## config.mk

```make
export PLATFORM = ihp-sg13g2
export DESIGN_NAME = pll_clk_sequencer
export DESIGN_NICKNAME = d
export VERILOG_FILES = /design/src/rtl/pll_clk_sequencer.sv
export SDC_FILE = /design/constraint.sdc
export NUM_CORES = 1
export LEC_CHECK = 0
export BUFFER_PORTS_ARGS = -buffer_cell sg13g2_buf_2
export CORE_MARGIN = 24
export CORE_UTILIZATION = 41
export DETAILED_ROUTE_END_ITERATION = 10
export GPL_TIMING_DRIVEN = 0
export PLACE_DENSITY = 0.57
export SLEW_MARGIN = 15
export SYNTH_ARGS = -nofsm -noshare
export SYNTH_HDL_FRONTEND = slang
export SYNTH_SLANG_ARGS = --single-unit
```

## constraint.sdc

```tcl
create_clock -name clk -period 3.5 [get_ports clk]
set_input_delay 0.7 -clock clk [delete_from_list [all_inputs] [get_ports clk]]
set_output_delay 0.7 -clock clk [all_outputs]
set_load 0.01 [all_outputs]
```

## src/rtl/pll_clk_sequencer.sv

```systemverilog
// Start-up and supervision sequencer for the PLL gated clock outputs: PLL reset, lock
// qualification, staggered clock enables with trailing per-domain resets, and bounded relock retries.
module pll_clk_sequencer #(
    parameter int N_CLK              = 5,
    parameter int PWD_CYCLES         = 64,
    parameter int LOCK_TIMEOUT       = 65536,
    parameter int LOCK_STABLE_CYCLES = 1024,
    parameter int STEP_CYCLES        = 16,
    parameter int RELOCK_RETRIES     = 3,
    localparam int RW                = $clog2(RELOCK_RETRIES + 1)
) (
    input  logic             clk,
    input  logic             rst,
    input  logic             pll_lock,
    input  logic [N_CLK-1:0] req_en,
    output logic             pll_reset,
    output logic [N_CLK-1:0] enclk,
    output logic [N_CLK-1:0] rst_out,
    output logic             ready,
    output logic             fault,
    output logic [RW-1:0]    retry_cnt
);
    localparam int M1 = (PWD_CYCLES > LOCK_TIMEOUT) ? PWD_CYCLES : LOCK_TIMEOUT;
    localparam int M2 = (LOCK_STABLE_CYCLES > STEP_CYCLES) ? LOCK_STABLE_CYCLES : STEP_CYCLES;
    localparam int CMAX = (M1 > M2) ? M1 : M2;
    localparam int CW = $clog2(CMAX + 1);
    localparam int SW = $clog2(N_CLK + 1);

    typedef enum logic [2:0] {RESET_PLL, WAIT_LOCK, STABLE, SEQ_UP, RUN, FAULT} state_t;

    state_t           state_reg;
    logic [CW-1:0]    cnt_reg;
    logic [CW-1:0]    pcnt_reg;
    logic [SW-1:0]    step_reg;
    logic [N_CLK-1:0] pend_reg;
    logic             lock_meta_reg;
    logic             lock_s_reg;
    logic             pll_reset_reg;
    logic [N_CLK-1:0] enclk_reg;
    logic [N_CLK-1:0] rst_out_reg;
    logic             ready_reg;
    logic             fault_reg;
    logic [RW-1:0]    retry_reg;

    logic [N_CLK-1:0] rise;
    logic [N_CLK-1:0] fall;
    logic [N_CLK-1:0] pend_next;
    logic [N_CLK-1:0] step_hot;
    logic [N_CLK-1:0] prev_hot;
    logic [RW-1:0]    retry_next;
    logic             attempt_fail;

    // In RUN the enable register already mirrors the last accepted request, so it doubles
    // as the edge-detect reference for req_en.
    for (genvar gi = 0; gi < N_CLK; gi++) begin : g_chan
        assign rise[gi]      = req_en[gi] & ~enclk_reg[gi];
        assign fall[gi]      = ~req_en[gi] & enclk_reg[gi];
        assign pend_next[gi] = (pend_reg[gi] & ~fall[gi]) | rise[gi];
        assign step_hot[gi]  = (step_reg == SW'(gi));
        assign prev_hot[gi]  = (step_reg == SW'(gi + 1));
    end

    assign retry_next = (retry_reg == RW'(RELOCK_RETRIES)) ? retry_reg : retry_reg + RW'(1);

    // Lock wins over timeout; lock loss wins over any step or request change.
    assign attempt_fail = ((state_reg == WAIT_LOCK) && !lock_s_reg && (cnt_reg == CW'(LOCK_TIMEOUT - 1)))
                       || (((state_reg == SEQ_UP) || (state_reg == RUN)) && !lock_s_reg);

    always_ff @(posedge clk) begin
        if (rst) begin
            state_reg     <= RESET_PLL;
            cnt_reg       <= '0;
            pcnt_reg      <= '0;
            step_reg      <= '0;
            pend_reg      <= '0;
            lock_meta_reg <= 1'b0;
            lock_s_reg    <= 1'b0;
            pll_reset_reg <= 1'b1;
            enclk_reg     <= '0;
            rst_out_reg   <= '1;
            ready_reg     <= 1'b0;
            fault_reg     <= 1'b0;
            retry_reg     <= '0;
        end else begin
            lock_meta_reg <= pll_lock;
            lock_s_reg    <= lock_meta_reg;
            if (attempt_fail) begin
                enclk_reg     <= '0;
                rst_out_reg   <= '1;
                ready_reg     <= 1'b0;
                pend_reg      <= '0;
                cnt_reg       <= '0;
                step_reg      <= '0;
                pll_reset_reg <= 1'b1;
                retry_reg     <= retry_next;
                if (retry_next == RW'(RELOCK_RETRIES)) begin
                    state_reg <= FAULT;
                    fault_reg <= 1'b1;
                end else begin
                    state_reg <= RESET_PLL;
                end
            end else begin
                case (state_reg)
                    RESET_PLL: begin
                        if (cnt_reg == CW'(PWD_CYCLES - 1)) begin
                            cnt_reg       <= '0;
                            pll_reset_reg <= 1'b0;
                            state_reg     <= WAIT_LOCK;
                        end else begin
                            cnt_reg <= cnt_reg + CW'(1);
                        end
                    end
                    WAIT_LOCK: begin
                        if (lock_s_reg) begin
                            cnt_reg   <= '0;
                            state_reg <= STABLE;
                        end else begin
                            cnt_reg <= cnt_reg + CW'(1);
                        end
                    end
                    STABLE: begin
                        if (!lock_s_reg) begin
                            cnt_reg   <= '0;
                            state_reg <= WAIT_LOCK;
                        end else if (cnt_reg == CW'(LOCK_STABLE_CYCLES - 1)) begin
                            cnt_reg   <= '0;
                            step_reg  <= '0;
                            state_reg <= SEQ_UP;
                        end else begin
                            cnt_reg <= cnt_reg + CW'(1);
                        end
                    end
                    SEQ_UP: begin
                        // Step k gates channel k and releases channel k-1 from what it latched.
                        if (cnt_reg == '0) begin
                            enclk_reg   <= (enclk_reg & ~step_hot) | (req_en & step_hot);
                            rst_out_reg <= (rst_out_reg & ~prev_hot) | (~enclk_reg & prev_hot);
                        end
                        if (cnt_reg == CW'(STEP_CYCLES - 1)) begin
                            cnt_reg <= '0;
                            if (step_reg == SW'(N_CLK)) begin
                                state_reg <= RUN;
                                ready_reg <= 1'b1;
                                pend_reg  <= '0;
                                pcnt_reg  <= '0;
                            end else begin
                                step_reg <= step_reg + SW'(1);
                            end
                        end else begin
                            cnt_reg <= cnt_reg + CW'(1);
                        end
                    end
                    RUN: begin
                        enclk_reg <= (enclk_reg & ~fall) | rise;
                        pend_reg  <= pend_next;
                        if (|rise) begin
                            pcnt_reg    <= '0;
                            rst_out_reg <= rst_out_reg | fall;
                        end else if ((|pend_next) && (pcnt_reg == CW'(STEP_CYCLES - 2))) begin
                            rst_out_reg <= (rst_out_reg | fall) & ~pend_next;
                            pend_reg    <= '0;
                        end else begin
                            rst_out_reg <= rst_out_reg | fall;
                            if (|pend_next) begin
                                pcnt_reg <= pcnt_reg + CW'(1);
                            end
                        end
                    end
                    FAULT: begin
                        state_reg <= FAULT;
                    end
                    default: begin
                        state_reg <= RESET_PLL;
                    end
                endcase
            end
        end
    end

    assign pll_reset = pll_reset_reg;
    assign enclk     = enclk_reg;
    assign rst_out   = rst_out_reg;
    assign ready     = ready_reg;
    assign fault     = fault_reg;
    assign retry_cnt = retry_reg;
endmodule

```

## ihp-sg13g2_excerpts/config.mk

```make
# From ihp-sg13g2/config.mk (excerpt)
# The design's config.mk overrides what is set with ?=.
export DONT_USE_CELLS += \
sg13g2_lgcp_1 \
sg13g2_sighold \
sg13g2_slgcp_1 \
sg13g2_dfrbp_2
export MIN_ROUTING_LAYER    ?= Metal2
export MAX_ROUTING_LAYER    ?= Metal5
```

## ihp-sg13g2_excerpts/tech.lef

```lef
# From ihp-sg13g2/lef/sg13g2_tech.lef (excerpt)
LAYER Metal1
  TYPE ROUTING ;
  DIRECTION HORIZONTAL ;
  PITCH 0.42 ;
  WIDTH 0.16 ;
END Metal1
LAYER Metal2
  TYPE ROUTING ;
  DIRECTION VERTICAL ;
  PITCH 0.48 ;
  WIDTH 0.20 ;
END Metal2
LAYER Metal3
  TYPE ROUTING ;
  DIRECTION HORIZONTAL ;
  PITCH 0.42 ;
  WIDTH 0.20 ;
END Metal3
LAYER Metal4
  TYPE ROUTING ;
  DIRECTION VERTICAL ;
  PITCH 0.48 ;
  WIDTH 0.20 ;
END Metal4
LAYER Metal5
  TYPE ROUTING ;
  DIRECTION HORIZONTAL ;
  PITCH 0.42 ;
  WIDTH 0.20 ;
END Metal5
# From ihp-sg13g2/lef/sg13g2_stdcell.lef (excerpt)
SITE CoreSite
  CLASS CORE ;
  SIZE 0.48 BY 3.78 ;
END CoreSite
```

## ihp-sg13g2_excerpts/setRC.tcl

```tcl
# From ihp-sg13g2/setRC.tcl (excerpt)
# Resistance in kohm and capacitance in pF, per um of wire. Final timing uses extracted values instead.
set_layer_rc -layer Metal2 -resistance 2.53519E-03 -capacitance 1.69121E-04
set_layer_rc -layer Metal3 -resistance 1.54329E-03 -capacitance 1.82832E-04
set_layer_rc -layer Metal4 -resistance 6.31424E-04 -capacitance 1.66454E-04
set_layer_rc -layer Metal5 -resistance 6.84051E-04 -capacitance 8.57431E-05
set_wire_rc -signal -resistance 2.07259E-03 -capacitance 1.73072E-04
set_wire_rc -clock -resistance 2.48603E-03 -capacitance 1.44812E-04
```

## ihp-sg13g2_excerpts/cells.lib

```liberty
/* An excerpt, not the whole library; the values are those that the flow read. Cells: for some kinds
   of gate, the type with the most instances after synthesis of the first run. It also covers part
   of the worst setup path after layout of the first run. Delay tables are given for some arcs of
   that path, cut to the rows and columns near its slews and loads. Everything else is left out. */
/* ihp-sg13g2/lib/sg13g2_stdcell_typ_1p20V_25C.lib */
library (sg13g2_stdcell_typ_1p20V_25C) {
  delay_model : table_lookup;
  capacitive_load_unit (1,pf);
  leakage_power_unit : "1pW";
  time_unit : "1ns";
  voltage_unit : "1V";
  input_threshold_pct_fall : 50;
  input_threshold_pct_rise : 50;
  nom_temperature : 25;
  nom_voltage : 1.2;
  output_threshold_pct_fall : 50;
  output_threshold_pct_rise : 50;
  slew_lower_threshold_pct_fall : 20;
  slew_lower_threshold_pct_rise : 20;
  slew_upper_threshold_pct_fall : 80;
  slew_upper_threshold_pct_rise : 80;
  operating_conditions (sg13g2_stdcell_typ_1p20V_25C) {
    process : 1;
    temperature : 25;
    voltage : 1.2;
  }
  lu_table_template (TIMING_DELAY_7x7ds1) {
    variable_1 : input_net_transition;
    variable_2 : total_output_net_capacitance;
  }
  cell (sg13g2_a21oi_1) {
    area : 9.072;
    cell_leakage_power : 114.477;
    pin (Y) {
      direction : "output";
      function : "!((A1*A2)+B1)";
    }
    pin (A1) {
      direction : "input";
      capacitance : 0.00301392;
    }
    pin (A2) {
      direction : "input";
      capacitance : 0.00304949;
    }
    pin (B1) {
      direction : "input";
      capacitance : 0.00287829;
    }
  }
  cell (sg13g2_a21oi_2) {
    area : 14.5152;
    pin (Y) {
      direction : "output";
      function : "!((A1*A2)+B1)";
      timing () {
        related_pin : "A2";
        timing_sense : negative_unate;
        timing_type : combinational;
        cell_fall (TIMING_DELAY_7x7ds1) {
          index_1 ("0.174, 0.3294");
          index_2 ("0.001, 0.0468");
          values ( \
            "0.0866366, 0.20758", \
            "0.11129, 0.26087" \
          );
        }
      }
    }
    pin (A1) {
      direction : "input";
      capacitance : 0.00581304;
    }
    pin (A2) {
      direction : "input";
      capacitance : 0.00608028;
    }
    pin (B1) {
      direction : "input";
      capacitance : 0.00564011;
    }
  }
  cell (sg13g2_and3_1) {
    area : 12.7008;
    pin (X) {
      direction : "output";
      function : "(A*B*C)";
      timing () {
        related_pin : "C";
        timing_sense : positive_unate;
        timing_type : combinational;
        cell_rise (TIMING_DELAY_7x7ds1) {
          index_1 ("0.0186, 0.0966, 0.174");
          index_2 ("0.001, 0.0234, 0.039");
          values ( \
            "0.102966, 0.178324, 0.22243", \
            "0.132, 0.208011, 0.252019", \
            "0.152779, 0.230248, 0.274508" \
          );
        }
      }
    }
    pin (A) {
      direction : "input";
      capacitance : 0.00253572;
    }
    pin (B) {
      direction : "input";
      capacitance : 0.00251441;
    }
    pin (C) {
      direction : "input";
      capacitance : 0.00252248;
    }
  }
  cell (sg13g2_buf_2) {
    area : 9.072;
    pin (X) {
      direction : "output";
      function : "A";
      timing () {
        related_pin : "A";
        timing_sense : positive_unate;
        timing_type : combinational;
        cell_fall (TIMING_DELAY_7x7ds1) {
          index_1 ("0.0966, 0.174, 0.3294, 0.6408");
          index_2 ("0.001, 0.0468, 0.078");
          values ( \
            "0.0973287, 0.160149, 0.195372", \
            "0.121182, 0.185907, 0.221283", \
            "0.154834, 0.224317, 0.259635", \
            "0.200369, 0.278554, 0.314848" \
          );
        }
      }
    }
    pin (A) {
      direction : "input";
      capacitance : 0.00261926;
    }
  }
  cell (sg13g2_dfrbpq_1) {
    area : 48.9888;
    cell_leakage_power : 510.516;
    pin (Q) {
      direction : "output";
      function : "IQ";
    }
    pin (CLK) {
      direction : "input";
      capacitance : 0.00276968;
    }
    pin (D) {
      direction : "input";
      capacitance : 0.00141962;
    }
    pin (RESET_B) {
      direction : "input";
      capacitance : 0.00508666;
    }
    ff (IQ,IQN) {
      clear : "RESET_B'";
      clocked_on : "CLK";
      next_state : "D";
    }
  }
  cell (sg13g2_nand2_1) {
    area : 7.2576;
    cell_leakage_power : 81.2456;
    pin (Y) {
      direction : "output";
      function : "!(A*B)";
    }
    pin (A) {
      direction : "input";
      capacitance : 0.00288593;
    }
    pin (B) {
      direction : "input";
      capacitance : 0.00297812;
    }
  }
  cell (sg13g2_nand4_1) {
    area : 10.8864;
    pin (Y) {
      direction : "output";
      function : "!(A*B*C*D)";
      timing () {
        related_pin : "A";
        timing_sense : negative_unate;
        timing_type : combinational;
        cell_fall (TIMING_DELAY_7x7ds1) {
          index_1 ("0.0966, 0.174");
          index_2 ("0.001, 0.0234, 0.039");
          values ( \
            "0.0832838, 0.269501, 0.392465", \
            "0.101703, 0.302745, 0.426483" \
          );
        }
      }
    }
    pin (A) {
      direction : "input";
      capacitance : 0.00287103;
    }
    pin (B) {
      direction : "input";
      capacitance : 0.00301034;
    }
    pin (C) {
      direction : "input";
      capacitance : 0.00302907;
    }
    pin (D) {
      direction : "input";
      capacitance : 0.00299934;
    }
  }
  cell (sg13g2_o21ai_1) {
    area : 9.072;
    cell_leakage_power : 126.64;
    pin (Y) {
      direction : "output";
      function : "!((A1+A2)*B1)";
      timing () {
        related_pin : "A1";
        timing_sense : negative_unate;
        timing_type : combinational;
        cell_fall (TIMING_DELAY_7x7ds1) {
          index_1 ("0.0186, 0.0966");
          index_2 ("0.001, 0.0234");
          values ( \
            "0.0463427, 0.141384", \
            "0.0732122, 0.176555" \
          );
        }
      }
    }
    pin (A1) {
      direction : "input";
      capacitance : 0.00337155;
    }
    pin (A2) {
      direction : "input";
      capacitance : 0.0033406;
    }
    pin (B1) {
      direction : "input";
      capacitance : 0.00320963;
    }
  }
}
```

## After elaboration in Yosys (flattened, before gate mapping)

Index checks and enable logic that the tools add are counted.

| operators by class | value |
|---|---|
| reductions and logical operators | 24 |
| mux-type cells | 38 |
| eq/ne operators | 31 |
| bitwise gates (word level) | 51 |
| add/sub/neg operators | 4 |

Operators with widths:

| cell | number |
|---|---|
| 17-bit 2-to-1 mux | 10 |
| 17-bit case mux with 4 select lines | 1 |
| 5-bit 2-to-1 mux | 8 |
| 3-bit 2-to-1 mux | 12 |
| 17-bit by 1-bit adder with 17-bit output, second input constant | 2 |
| 17-bit by 4-bit == test with 1-bit output, second input constant | 2 |
| 17-bit case mux with 2 select lines | 1 |
| 5-bit bitwise AND | 6 |
| 5-bit case mux with 2 select lines | 3 |
| 5-bit inverter | 5 |
| 5-bit bitwise OR | 4 |
| 3-bit case mux with 6 select lines | 1 |
| 17-bit by 10-bit == test with 1-bit output, second input constant | 1 |
| 17-bit by 16-bit == test with 1-bit output, second input constant | 1 |
| 17-bit by 6-bit == test with 1-bit output, second input constant | 1 |
| 17-bit zero test | 1 |
| 1-bit inverter | 16 |
| 1-bit bitwise AND | 15 |
| 3-bit by 2-bit == test with 1-bit output, second input constant | 4 |
| 3-bit == test, second input constant | 4 |
| 3-bit inequality test, second input constant | 4 |
| 6-bit AND reduction | 2 |
| 2-bit inequality test, second input constant | 5 |
| 5-bit OR reduction | 2 |
| 21 further kinds | 37 |

| storage, ports and cells | value |
|---|---|
| logic and storage cells | 161 |
| output and inout port bits | 15 |
| bits in registers | 62 |
| input bits | 8 |

## Logic depth before layout (Yosys ltp)

Gate-level depths: netlist of the first run.

| logic depth | value |
|---|---|
| depth in word-level cells | 10 |
| gate-level depth with buffers | 10 |
| gate-level depth less buffers | 6 |

## Worst setup path before layout of the first run

No wires, ideal clock.

| path | value |
|---|---|
| path type | input to register |
| start | in req_en[2] |
| end | reg pcnt_reg[14] |
| data required time | 3.373 ns |
| arrival | 1.617 ns |
| setup slack | 1.756 ns |
| library setup time | 0.127 ns |
| cell stages on the path | 9 |
| path buffers | 3 |
| cells stage by stage | nand2b_1 nand3_1 buf_1 or4_1 a221oi_1 buf_1 buf_1 nand3_1 o21ai_1 |

| on the way | value |
|---|---|
| longest elaborated chain between the ends | 9 |
| elaborated cells on any way between the ends | 14 |
| classes of those cells | 2 x eq/ne; 2 x mux; 6 x bitwise; 4 x reduce/logical |

RTL lines:

| element | line | source |
|---|---|---|
| from (decl) | 15 | `input logic [N_CLK-1:0] req_en,` |
| 1-bit inverter | 57 | `assign fall[gi] = ~req_en[gi] & enclk_reg[gi];` |
| 1-bit bitwise AND | 57 |  |
| 1-bit inverter | 58 | `assign pend_next[gi] = (pend_reg[gi] & ~fall[gi]) \| rise[gi];` |
| 1-bit bitwise AND | 58 |  |
| 1-bit bitwise OR | 58 |  |
| 5-bit OR reduction | 159, 164 |  |
| 1-bit logical AND | 159 | `end else if ((\|pend_next) && (pcnt_reg == CW'(STEP_CYCLES - 2))) begin` |
| 3-bit inequality test (no line) | n/a |  |
| 6-bit AND reduction (no line) | n/a |  |
| to (signal assigned) | 165 | `pcnt_reg <= pcnt_reg + CW'(1);` |
| to (decl) | 33 | `logic [CW-1:0] pcnt_reg;` |

Several ways; a longest one is shown, not always the timed one.
A chain may end at the register's enable or synchronous reset.

## Worst setup path in the final report of the first run

| path | value |
|---|---|
| start | reg cnt_reg[0] |
| end | reg pcnt_reg[6] |

| on the way | value |
|---|---|
| longest elaborated chain between the ends | 5 |
| elaborated cells on any way between the ends | 7 |
| classes of those cells | 3 x eq/ne; 1 x bitwise; 3 x reduce/logical |

RTL lines:

| element | line | source |
|---|---|---|
| from (decl) | 32 | `logic [CW-1:0] cnt_reg;` |
| from (signal assigned) | 110 | `cnt_reg <= cnt_reg + CW'(1);` |
| from (signal assigned) | 118 | `cnt_reg <= cnt_reg + CW'(1);` |
| from (signal assigned) | 130 | `cnt_reg <= cnt_reg + CW'(1);` |
| 17-bit by 16-bit == test with 1-bit output | 66 | `assign attempt_fail = ((state_reg == WAIT_LOCK) && !lock_s_reg && (cnt_reg == CW'(LOCK_TIMEOUT - 1)))` |
| 1-bit logical AND | 66 |  |
| 1-bit logical OR | 67 | `\|\| (((state_reg == SEQ_UP) \|\| (state_reg == RUN)) && !lock_s_reg);` |
| 1-bit inverter (no line) | n/a |  |
| 6-bit AND reduction (no line) (*) | n/a |  |

Every way passes the cells marked *; elsewhere a longest branch is shown, timed or not.

## Use of the excerpt's cells after synthesis of the first run

Cells by type:

| library cell | number | area (um2) |
|---|---|---|
| dfrbpq_1 | 62 | 3037.3 |
| o21ai_1 | 57 | 517.1 |
| nand2_1 | 54 | 391.9 |
| a21oi_1 | 53 | 480.8 |
| nand4_1 | 22 | 239.5 |
| and3_1 | 19 | 241.3 |
| buf_2 | 17 | 154.2 |
| a21oi_2 | 2 | 29.0 |
| other types (26) | 282 | 2739.4 |
| all cells | 568 | 7830.6 |

## Cell delays on the worst setup path of the routed design of the first run

With extracted wires. A load is pins plus wire; the timer also models wire resistance, so a delay can differ from the table's value at that load.

| launch | value |
|---|---|
| path type | register to register |
| clock arrival at the launching flip-flop | 0.3287 ns |

Arcs:

| library cell | pins | edges | input wire delay (ns) | input transition (ns) | fanout | load capacitance (pF) | arc delay (ns) | arrival at the output (ns) |
|---|---|---|---|---|---|---|---|---|
| dfrbpq_1 | CLK -> Q | rise -> rise | 0.0000 | 0.0319 | 1 | 0.0104 | 0.1900 | 0.5187 |
| buf_8 | A -> X | rise -> rise | 0.0001 | 0.0514 | 2 | 0.0097 | 0.0752 | 0.5940 |
| buf_1 | A -> X | rise -> rise | 0.0001 | 0.0200 | 8 | 0.0305 | 0.1357 | 0.7298 |
| nand4_1 | A -> Y | rise -> fall | 0.0003 | 0.1301 | 2 | 0.0144 | 0.2062 | 0.9363 |
| buf_2 | A -> X | fall -> fall | 0.0001 | 0.1950 | 3 | 0.0146 | 0.1450 | 1.0815 |
| buf_1 | A -> X | fall -> fall | 0.0002 | 0.0402 | 8 | 0.0413 | 0.1572 | 1.2389 |
| nor3_1 | B -> Y | fall -> rise | 0.0003 | 0.1326 | 2 | 0.0108 | 0.1949 | 1.4341 |
| a21oi_2 | A2 -> Y | rise -> fall | 0.0001 | 0.1838 | 2 | 0.0180 | 0.1335 | 1.5677 |
| buf_1 | A -> X | fall -> fall | 0.0004 | 0.0998 | 8 | 0.0406 | 0.1811 | 1.7492 |
| buf_2 | A -> X | fall -> fall | 0.0004 | 0.1308 | 3 | 0.0148 | 0.1270 | 1.8766 |
| buf_1 | A -> X | fall -> fall | 0.0002 | 0.0379 | 8 | 0.0513 | 0.1777 | 2.0545 |
| a21oi_1 | B1 -> Y | fall -> rise | 0.0003 | 0.1630 | 1 | 0.0036 | 0.1035 | 2.1582 |
| and3_1 | C -> X | rise -> rise | 0.0000 | 0.0790 | 1 | 0.0054 | 0.1402 | 2.2985 |
| o21ai_1 | A1 -> Y | rise -> fall | 0.0000 | 0.0436 | 1 | 0.0029 | 0.0633 | 2.3618 |

| end of the path | value |
|---|---|
| arrival | 2.3618 ns |
| data required time | 3.7155 ns |
| setup slack | 1.3537 ns |

==> results of run 1 <==
## cell usage in the layout, fill, tap and decap left out, types with 3 or more instances in the layout
cell / count
nand3_1: 31
nand2b_1: 15
dfrbpq_1: 62
o21ai_1: 57
nor3_1: 29
tiehi: 62
nor2_1: 46
a22oi_1: 9
mux2_1: 5
buf_2: 38
buf_4: 5
or3_1: 7
and4_1: 7
or4_1: 3
nand2_1: 54
a21oi_1: 53
inv_1: 27
nor2b_1: 15
buf_8: 20
and3_1: 19
or2_1: 4
nand3b_1: 15
nand4_1: 22
nor4_2: 3
nor4_1: 12
a221oi_1: 4
a21o_1: 5
buf_1: 50
and2_1: 8
## Yosys cell counts (all sizes together)
cell type and n:
or2 4, and3 19, nand3b 15, dfrbpq 62
mux2 5, a21o 5, nand4 22, nor2 48
nor2b 15, and4 7, nor4 15, and2 8
nand3 31, buf 49, tiehi 1, nor3 31
nand2b 15, nand2 55, or3 7, inv 25
a22oi 9, o21ai 57, a21oi 55, or4 3
xnor2 1, a221oi 4
## metrics by stage
stage / hold WS [ps] / cell area (um^2) / std cells / util (%) / total power [uW]
6_report: 258 / 9060 / 695 / 49.7 / 1940
5_1_grt: 266 / 9060 / 695 / 49.7 / 2030
4_1_cts: 258 / 9060 / 695 / 49.7 / 1950
3_5_place_dp: 252 / 8650 / 676 / 47.5 / 1370
3_3_place_gp: 254 / 8460 / 650 / 46.4 / 1350
2_1_floorplan: 246 / 8270 / 629 / - / 1260
## metal layers
layer	wire, um	part of all wire (%)	up-vias
Metal1	-	-	2255
Metal4	816	4.7	2
Metal5	9	0.052	-
Metal2	8800	51	2010
Metal3	7610	44	162
## critical path: cells and delay by family (launching register included)
family                 cells  cell delay, ps
buffers and inverters      7            1020
AOI/OAI and AO/OA          3             290
and+or+nand+nor            3             540
DFF                        1             190
## cell families (layout without fill, tap and decap cells)
kind of cell,after synthesis,count (layout)
AND/OR/NAND/NOR,295,295
AO/OA/AOI/OAI,130,130
buffers and inverters,74,140
flip-flops,62,62
multiplexers,5,5
other,1,62
XOR/XNOR,1,1
## area by class of cell
class,instances,area share (%)
Timing Repair Buffer,47,4.19
Sequential cell,62,33.5
Inverter,25,1.50
Clock inverter,2,0.120
Multi-Input combinational cell,431,46.0
Clock buffer,17,4.33
Buffer,49,5.31
Tie cell,62,4.97
## power by group
| group | internal, uW | switching (uW) | total, uW |
|---|---|---|---|
| clock network | 346 | 226 | 572 |
| registers | 996 | 16.2 | 1010 |
| logic | 139 | 214 | 353 |
## worst max-delay path by stage
stage,endpoint,slack [ps],cells past startpoint
2_1_floorplan,pcnt_reg[14],1760,9
3_3_place_gp,pcnt_reg[14],1250,9
3_5_place_dp,pcnt_reg[11],1160,10
4_1_cts,pcnt_reg[5],1350,13
5_1_grt,pcnt_reg[6],1150,13
6_report,pcnt_reg[6],1350,13
==> impl_metrics.json, run 1 <==
{
  "status": "complete, but fails checks",
  "violations": "fanout limit",
  "setup_viol": 0,
  "hold_violations": 0,
  "ys_top_cells_by_area": "dfrbpq_1 (39%), o21ai_1 (6.6%), a21oi_1 (6.1%)",
  "tritoncts": "done",
  "drv_fanout": 1,
  "clkLatencyLatePin_ps": 330,
  "start_util_pct": 43.0,
  "grt_util_metal2_pct": 17.2,
  "grt_pass1_vias": 4413,
  "via_count": 4429,
  "min_path_cells": 1,
  "cts-htree-levels": 4,
  "syn_avg_cell_area_um2": 13.8,
  "crit_type": "register to register",
  "regArea_um2": 3040,
  "yosysSeqAreaShare_pct": 38.8,
  "drc": 0,
  "dr.pass1.iters": 4,
  "grt_use_total_pct": 6.90,
  "diodes": 0,
  "reg2reg_depth": 13,
  "metal4_usage_pct": 0.0392,
  "cts-root-buf": "buf_4",
  "nFillCells": 1117,
  "port_buffers": 21,
  "crit_slowest_cell": "nand4_1",
  "synth_top_area_cell": "dfrbpq_1",
  "finalWorstSetupSlack_ps": 1350,
  "max-vdd-ir-drop_v": 0.00458,
  "hold_path_end": "lock_s_reg",
  "cp_data_required_time_ps": 3720,
  "drtAntennaViolNets": 0,
  "period_minus_slack_ps": 2150,
  "clock_sinks": 62,
  "critPathArrivalTime_ps": 2360,
  "hold_buffers": 0,
  "finalClockSkew_ps": 5.90,
  "finalMaxSlewViolations": 0,
  "fp.dieH_um": 186,
  "metal3_usage_pct": 11.1,
  "antenna_found_initial": 0,
  "power_density_nw_per_um2": 214,
  "tightest_slew_ps": 445,
  "r2r-start": "cnt_reg[0]",
  "synth-seq-cells": 62,
  "grt_pass1_wl_um": 27500,
  "wl_um": 17200,
  "synthXorXnorAreaFrac_pct": 0.185,
  "worstPathCellList": "buf_8 > buf_1 > nand4_1 > buf_2 > buf_1 > nor3_1 > a21oi_2 > buf_1 > buf_2 > buf_1 > a21oi_1 > and3_1 > o21ai_1",
  "slowest_delay_ps": 210,
  "dieArea_um2": 34700,
  "max_freq_ghz": 0.466,
  "grt_start_max_net_pins": 17,
  "setup_tns_ps": 0,
  "taps": 0,
  "core_um2": 18200,
  "core.rowCount": 35,
  "postCtsSetupRepairBufs": 0,
  "gp_congestion": 0.474,
  "yosysTopAreaCellShare_pct": 38.8,
  "max-clock-path-buffers": 2,
  "grt_busiest_layer": "Metal2",
  "cts_inserted_buffers": 17,
  "drive_gt1_share_pct": 10.5,
  "start_kind": "register",
  "critPathLaunch": "cnt_reg[0]",
  "multi_input_area_um2": 4170,
  "relSlewSlack_pct": 82.3,
  "p_leak_uw": 0.603,
  "hold_class": "register to register",
  "worstSetupEndpointType": "register",
  "cap_violations": 0,
  "fin_crit_sh_pct": 61.3,
  "wire_per_inst_um": 24.8,
  "synth_cell_types": 34,
  "synth.cell_area_um2": 7830,
  "grt_overflow": 0,
  "synth_compound_area_share_pct": 15.9,
  "hold_path_startpoint": "lock_meta_reg",
  "die_w_um": 186,
  "ioPinCount": 23,
  "synth_comb_area_leader": "simple AND/OR/NAND/NOR gates",
  "crit_path_max_fanout": 8,
  "drt_iter0_markers": 233,
  "synthMuxAreaShare_pct": 1.16,
  "via_per_inst": 6.37,
  "yosys.area_share.simple_pct": 36.0,
  "ff2ff_setup_slack_ps": 1350,
  "place_hpwl_um": 13200,
  "regToRegEndpoint": "pcnt_reg[6]",
  "final_nets": 703,
  "netlist_instances": 568,
  "yosys_warnings": 1,
  "cts_resized": 0,
  "dp_slack_ps": 1160,
  "cp_common_cell": "buf_1",
  "grt_setup_unrepaired": "false",
  "clkTransAtPathRegs_ps": 30,
  "area_growth_pct": 15.6
}
(Power assumes the default switching activity.)
==> run 2, diff against run 1 <==
PLACE_DENSITY = 0.59   (was 0.57)
clock period = 1.81 ns   (was 3.5 ns; I/O delays follow)
==> run 2 against run 1 <==
Clock power grew 87%. Critical path type unchanged. Die area did not move. Critical endpoint unchanged. Sequential power increased by 94%. Non-clock buffer count increased by 11. The flow still finishes with violations (fanout limit). Final area increased by 1.9%. Flip-flop and latch count is the same. First-iteration DRC count rose by 18%.
==> impl_metrics.json, run 2 (synthesized netlist as in run 1, its figures left out) <==
{
  "start_kind": "register",
  "power_density_nw_per_um2": 405,
  "multi_input_area_um2": 4190,
  "via_count": 4386,
  "relSlewSlack_pct": 83.8,
  "max-clock-path-buffers": 2,
  "p_clk_share_pct": 28.6,
  "taps": 0,
  "diodes": 0,
  "period_minus_slack_ps": 1690,
  "core.rowCount": 35,
  "clkTransAtPathRegs_ps": 30,
  "cts_inserted_buffers": 17,
  "regArea_um2": 3040,
  "fin_crit_sh_pct": 93.5,
  "via_per_inst": 6.21,
  "hold_class": "input port to register",
  "r2r-start": "cnt_reg[0]",
  "core_um2": 18200,
  "antenna_found_initial": 0,
  "grt_overflow": 0,
  "p_int_uw": 2890,
  "power.switching_uw": 848,
  "drv_fanout": 1,
  "wire_per_inst_um": 23.9,
  "ff2ff_setup_slack_ps": 120,
  "swShare_pct": 22.7,
  "layout_commonest_cell": "tiehi",
  "cap_violations": 0,
  "setup_viol": 0,
  "dieArea_um2": 34700,
  "gp_congestion": 0.471,
  "min_path_cells": 2,
  "tritoncts": "done",
  "drive_gt1_share_pct": 12.9,
  "power_frac_comb_pct": 18.9,
  "grt_use_total_pct": 6.69,
  "max-vdd-ir-drop_v": 0.00602,
  "drt_iter0_markers": 274,
  "place_hpwl_um": 12900,
  "drc": 0,
  "clkLatencyLatePin_ps": 330,
  "critPathArrivalTime_ps": 1900,
  "wl_um": 16900,
  "hold_path_startpoint": "pll_lock",
  "grt_pass1_vias": 4223,
  "finalClockSkew_ps": 3.88,
  "status": "complete, but fails checks",
  "grt_start_max_net_pins": 17,
  "crit_path_max_fanout": 8,
  "max_freq_ghz": 0.591,
  "die_w_um": 186,
  "place_area_um2": 8650,
  "fp.dieH_um": 186,
  "finalMaxSlewViolations": 0,
  "tightest_slew_ps": 406,
  "hold_buffers": 0,
  "p_leak_uw": 0.591,
  "grt_pass1_wl_um": 26900,
  "regToRegEndpoint": "pcnt_reg[6]",
  "violations": "fanout limit",
  "start_util_pct": 43.0,
  "ioPinCount": 23,
  "area_growth_pct": 17.9,
  "fin_util_pct": 50.7,
  "nFillCells": 1126,
  "grt_setup_unrepaired": "false",
  "port_buffers": 21,
  "hold_path_end": "lock_meta_reg",
  "final_nets": 714,
  "dr.pass1.iters": 4,
  "crit_type": "register to register",
  "worstSetupEndpointType": "register",
  "cts-htree-levels": 4,
  "cp_data_required_time_ps": 2020,
  "reg2reg_depth": 13,
  "setup_tns_ps": 0,
  "drtAntennaViolNets": 0,
  "mostFrequentLayoutCells": "tiehi (62), dfrbpq_1 (61), o21ai_1 (57)",
  "clock_sinks": 62,
  "cts-root-buf": "buf_4",
  "power_frac_seq_pct": 52.4,
  "hold_violations": 0,
  "critPathLaunch": "cnt_reg[0]",
  "final_cell_area_um2": 9230
}
## run 2: final cells by class
class                   count  area share [%]
repair buffers             58            5.74
clock buffers              17            4.25
tie cells                  62            4.87
flip-flops and latches     62            32.9
clock inverters             2           0.118
multi-input cells         431            45.4
inverters                  25            1.47
plain buffers              49            5.23
## run 2: worst max path at each step
stage	slack, ps	to	depth (start not counted)
3_5_place_dp	-350	pcnt_reg[6]	13
5_1_grt	2	state_reg[2]	12
6_report	120	pcnt_reg[6]	13
2_1_floorplan	360	pcnt_reg[12]	9
3_3_place_gp	-50	pcnt_reg[14]	9
4_1_cts	6	pcnt_reg[6]	13
## run 2: repair_timing
action	4_1_cts	5_1_grt
gates resized for setup	8	17
setup buffers	4	7
pin swaps	4	10
setup endpoints to repair	44	42
## run 2: per-stage QoR
stage,hold WS [ps],cells,worst slack (ps),power (uW)
CTS,171,699,6.18,3740
floorplan,246,629,357,2440
finish,186,706,117,3740
global placement,253,650,-50.3,2600
detailed placement,255,676,-346,2650
global route,162,706,1.97,3900
## run 2: critical path: stages (launching register included)
cell and delay, ps:
dfrbpq_2 190, buf_8 70, buf_4 100, nand4_1 120, buf_2 130, buf_2 130
nor3_2 140, a21oi_2 90, buf_4 110, buf_2 100, buf_2 130, a21oi_1 80
and3_1 130, o21ai_1 60
## run 2: power by group through the flow
stage | logic, uW | registers (uW) | clock network, uW
final | 708 | 1960 | 1070
after global routing | 784 | 1970 | 1150
after CTS | 680 | 1960 | 1100
after detailed placement | 671 | 1980 | 0
after floorplan | 470 | 1970 | 0
after global placement | 625 | 1980 | 0
## run 2: routing by layer
metal / vias up / wire length [um] / GRT usage [%]
Metal5: - / 0 / 0
Metal1: 2270 / - / -
Metal2: 2007 / 8920 / 17.1
Metal3: 109 / 7300 / 10.4
Metal4: 0 / 641 / 0
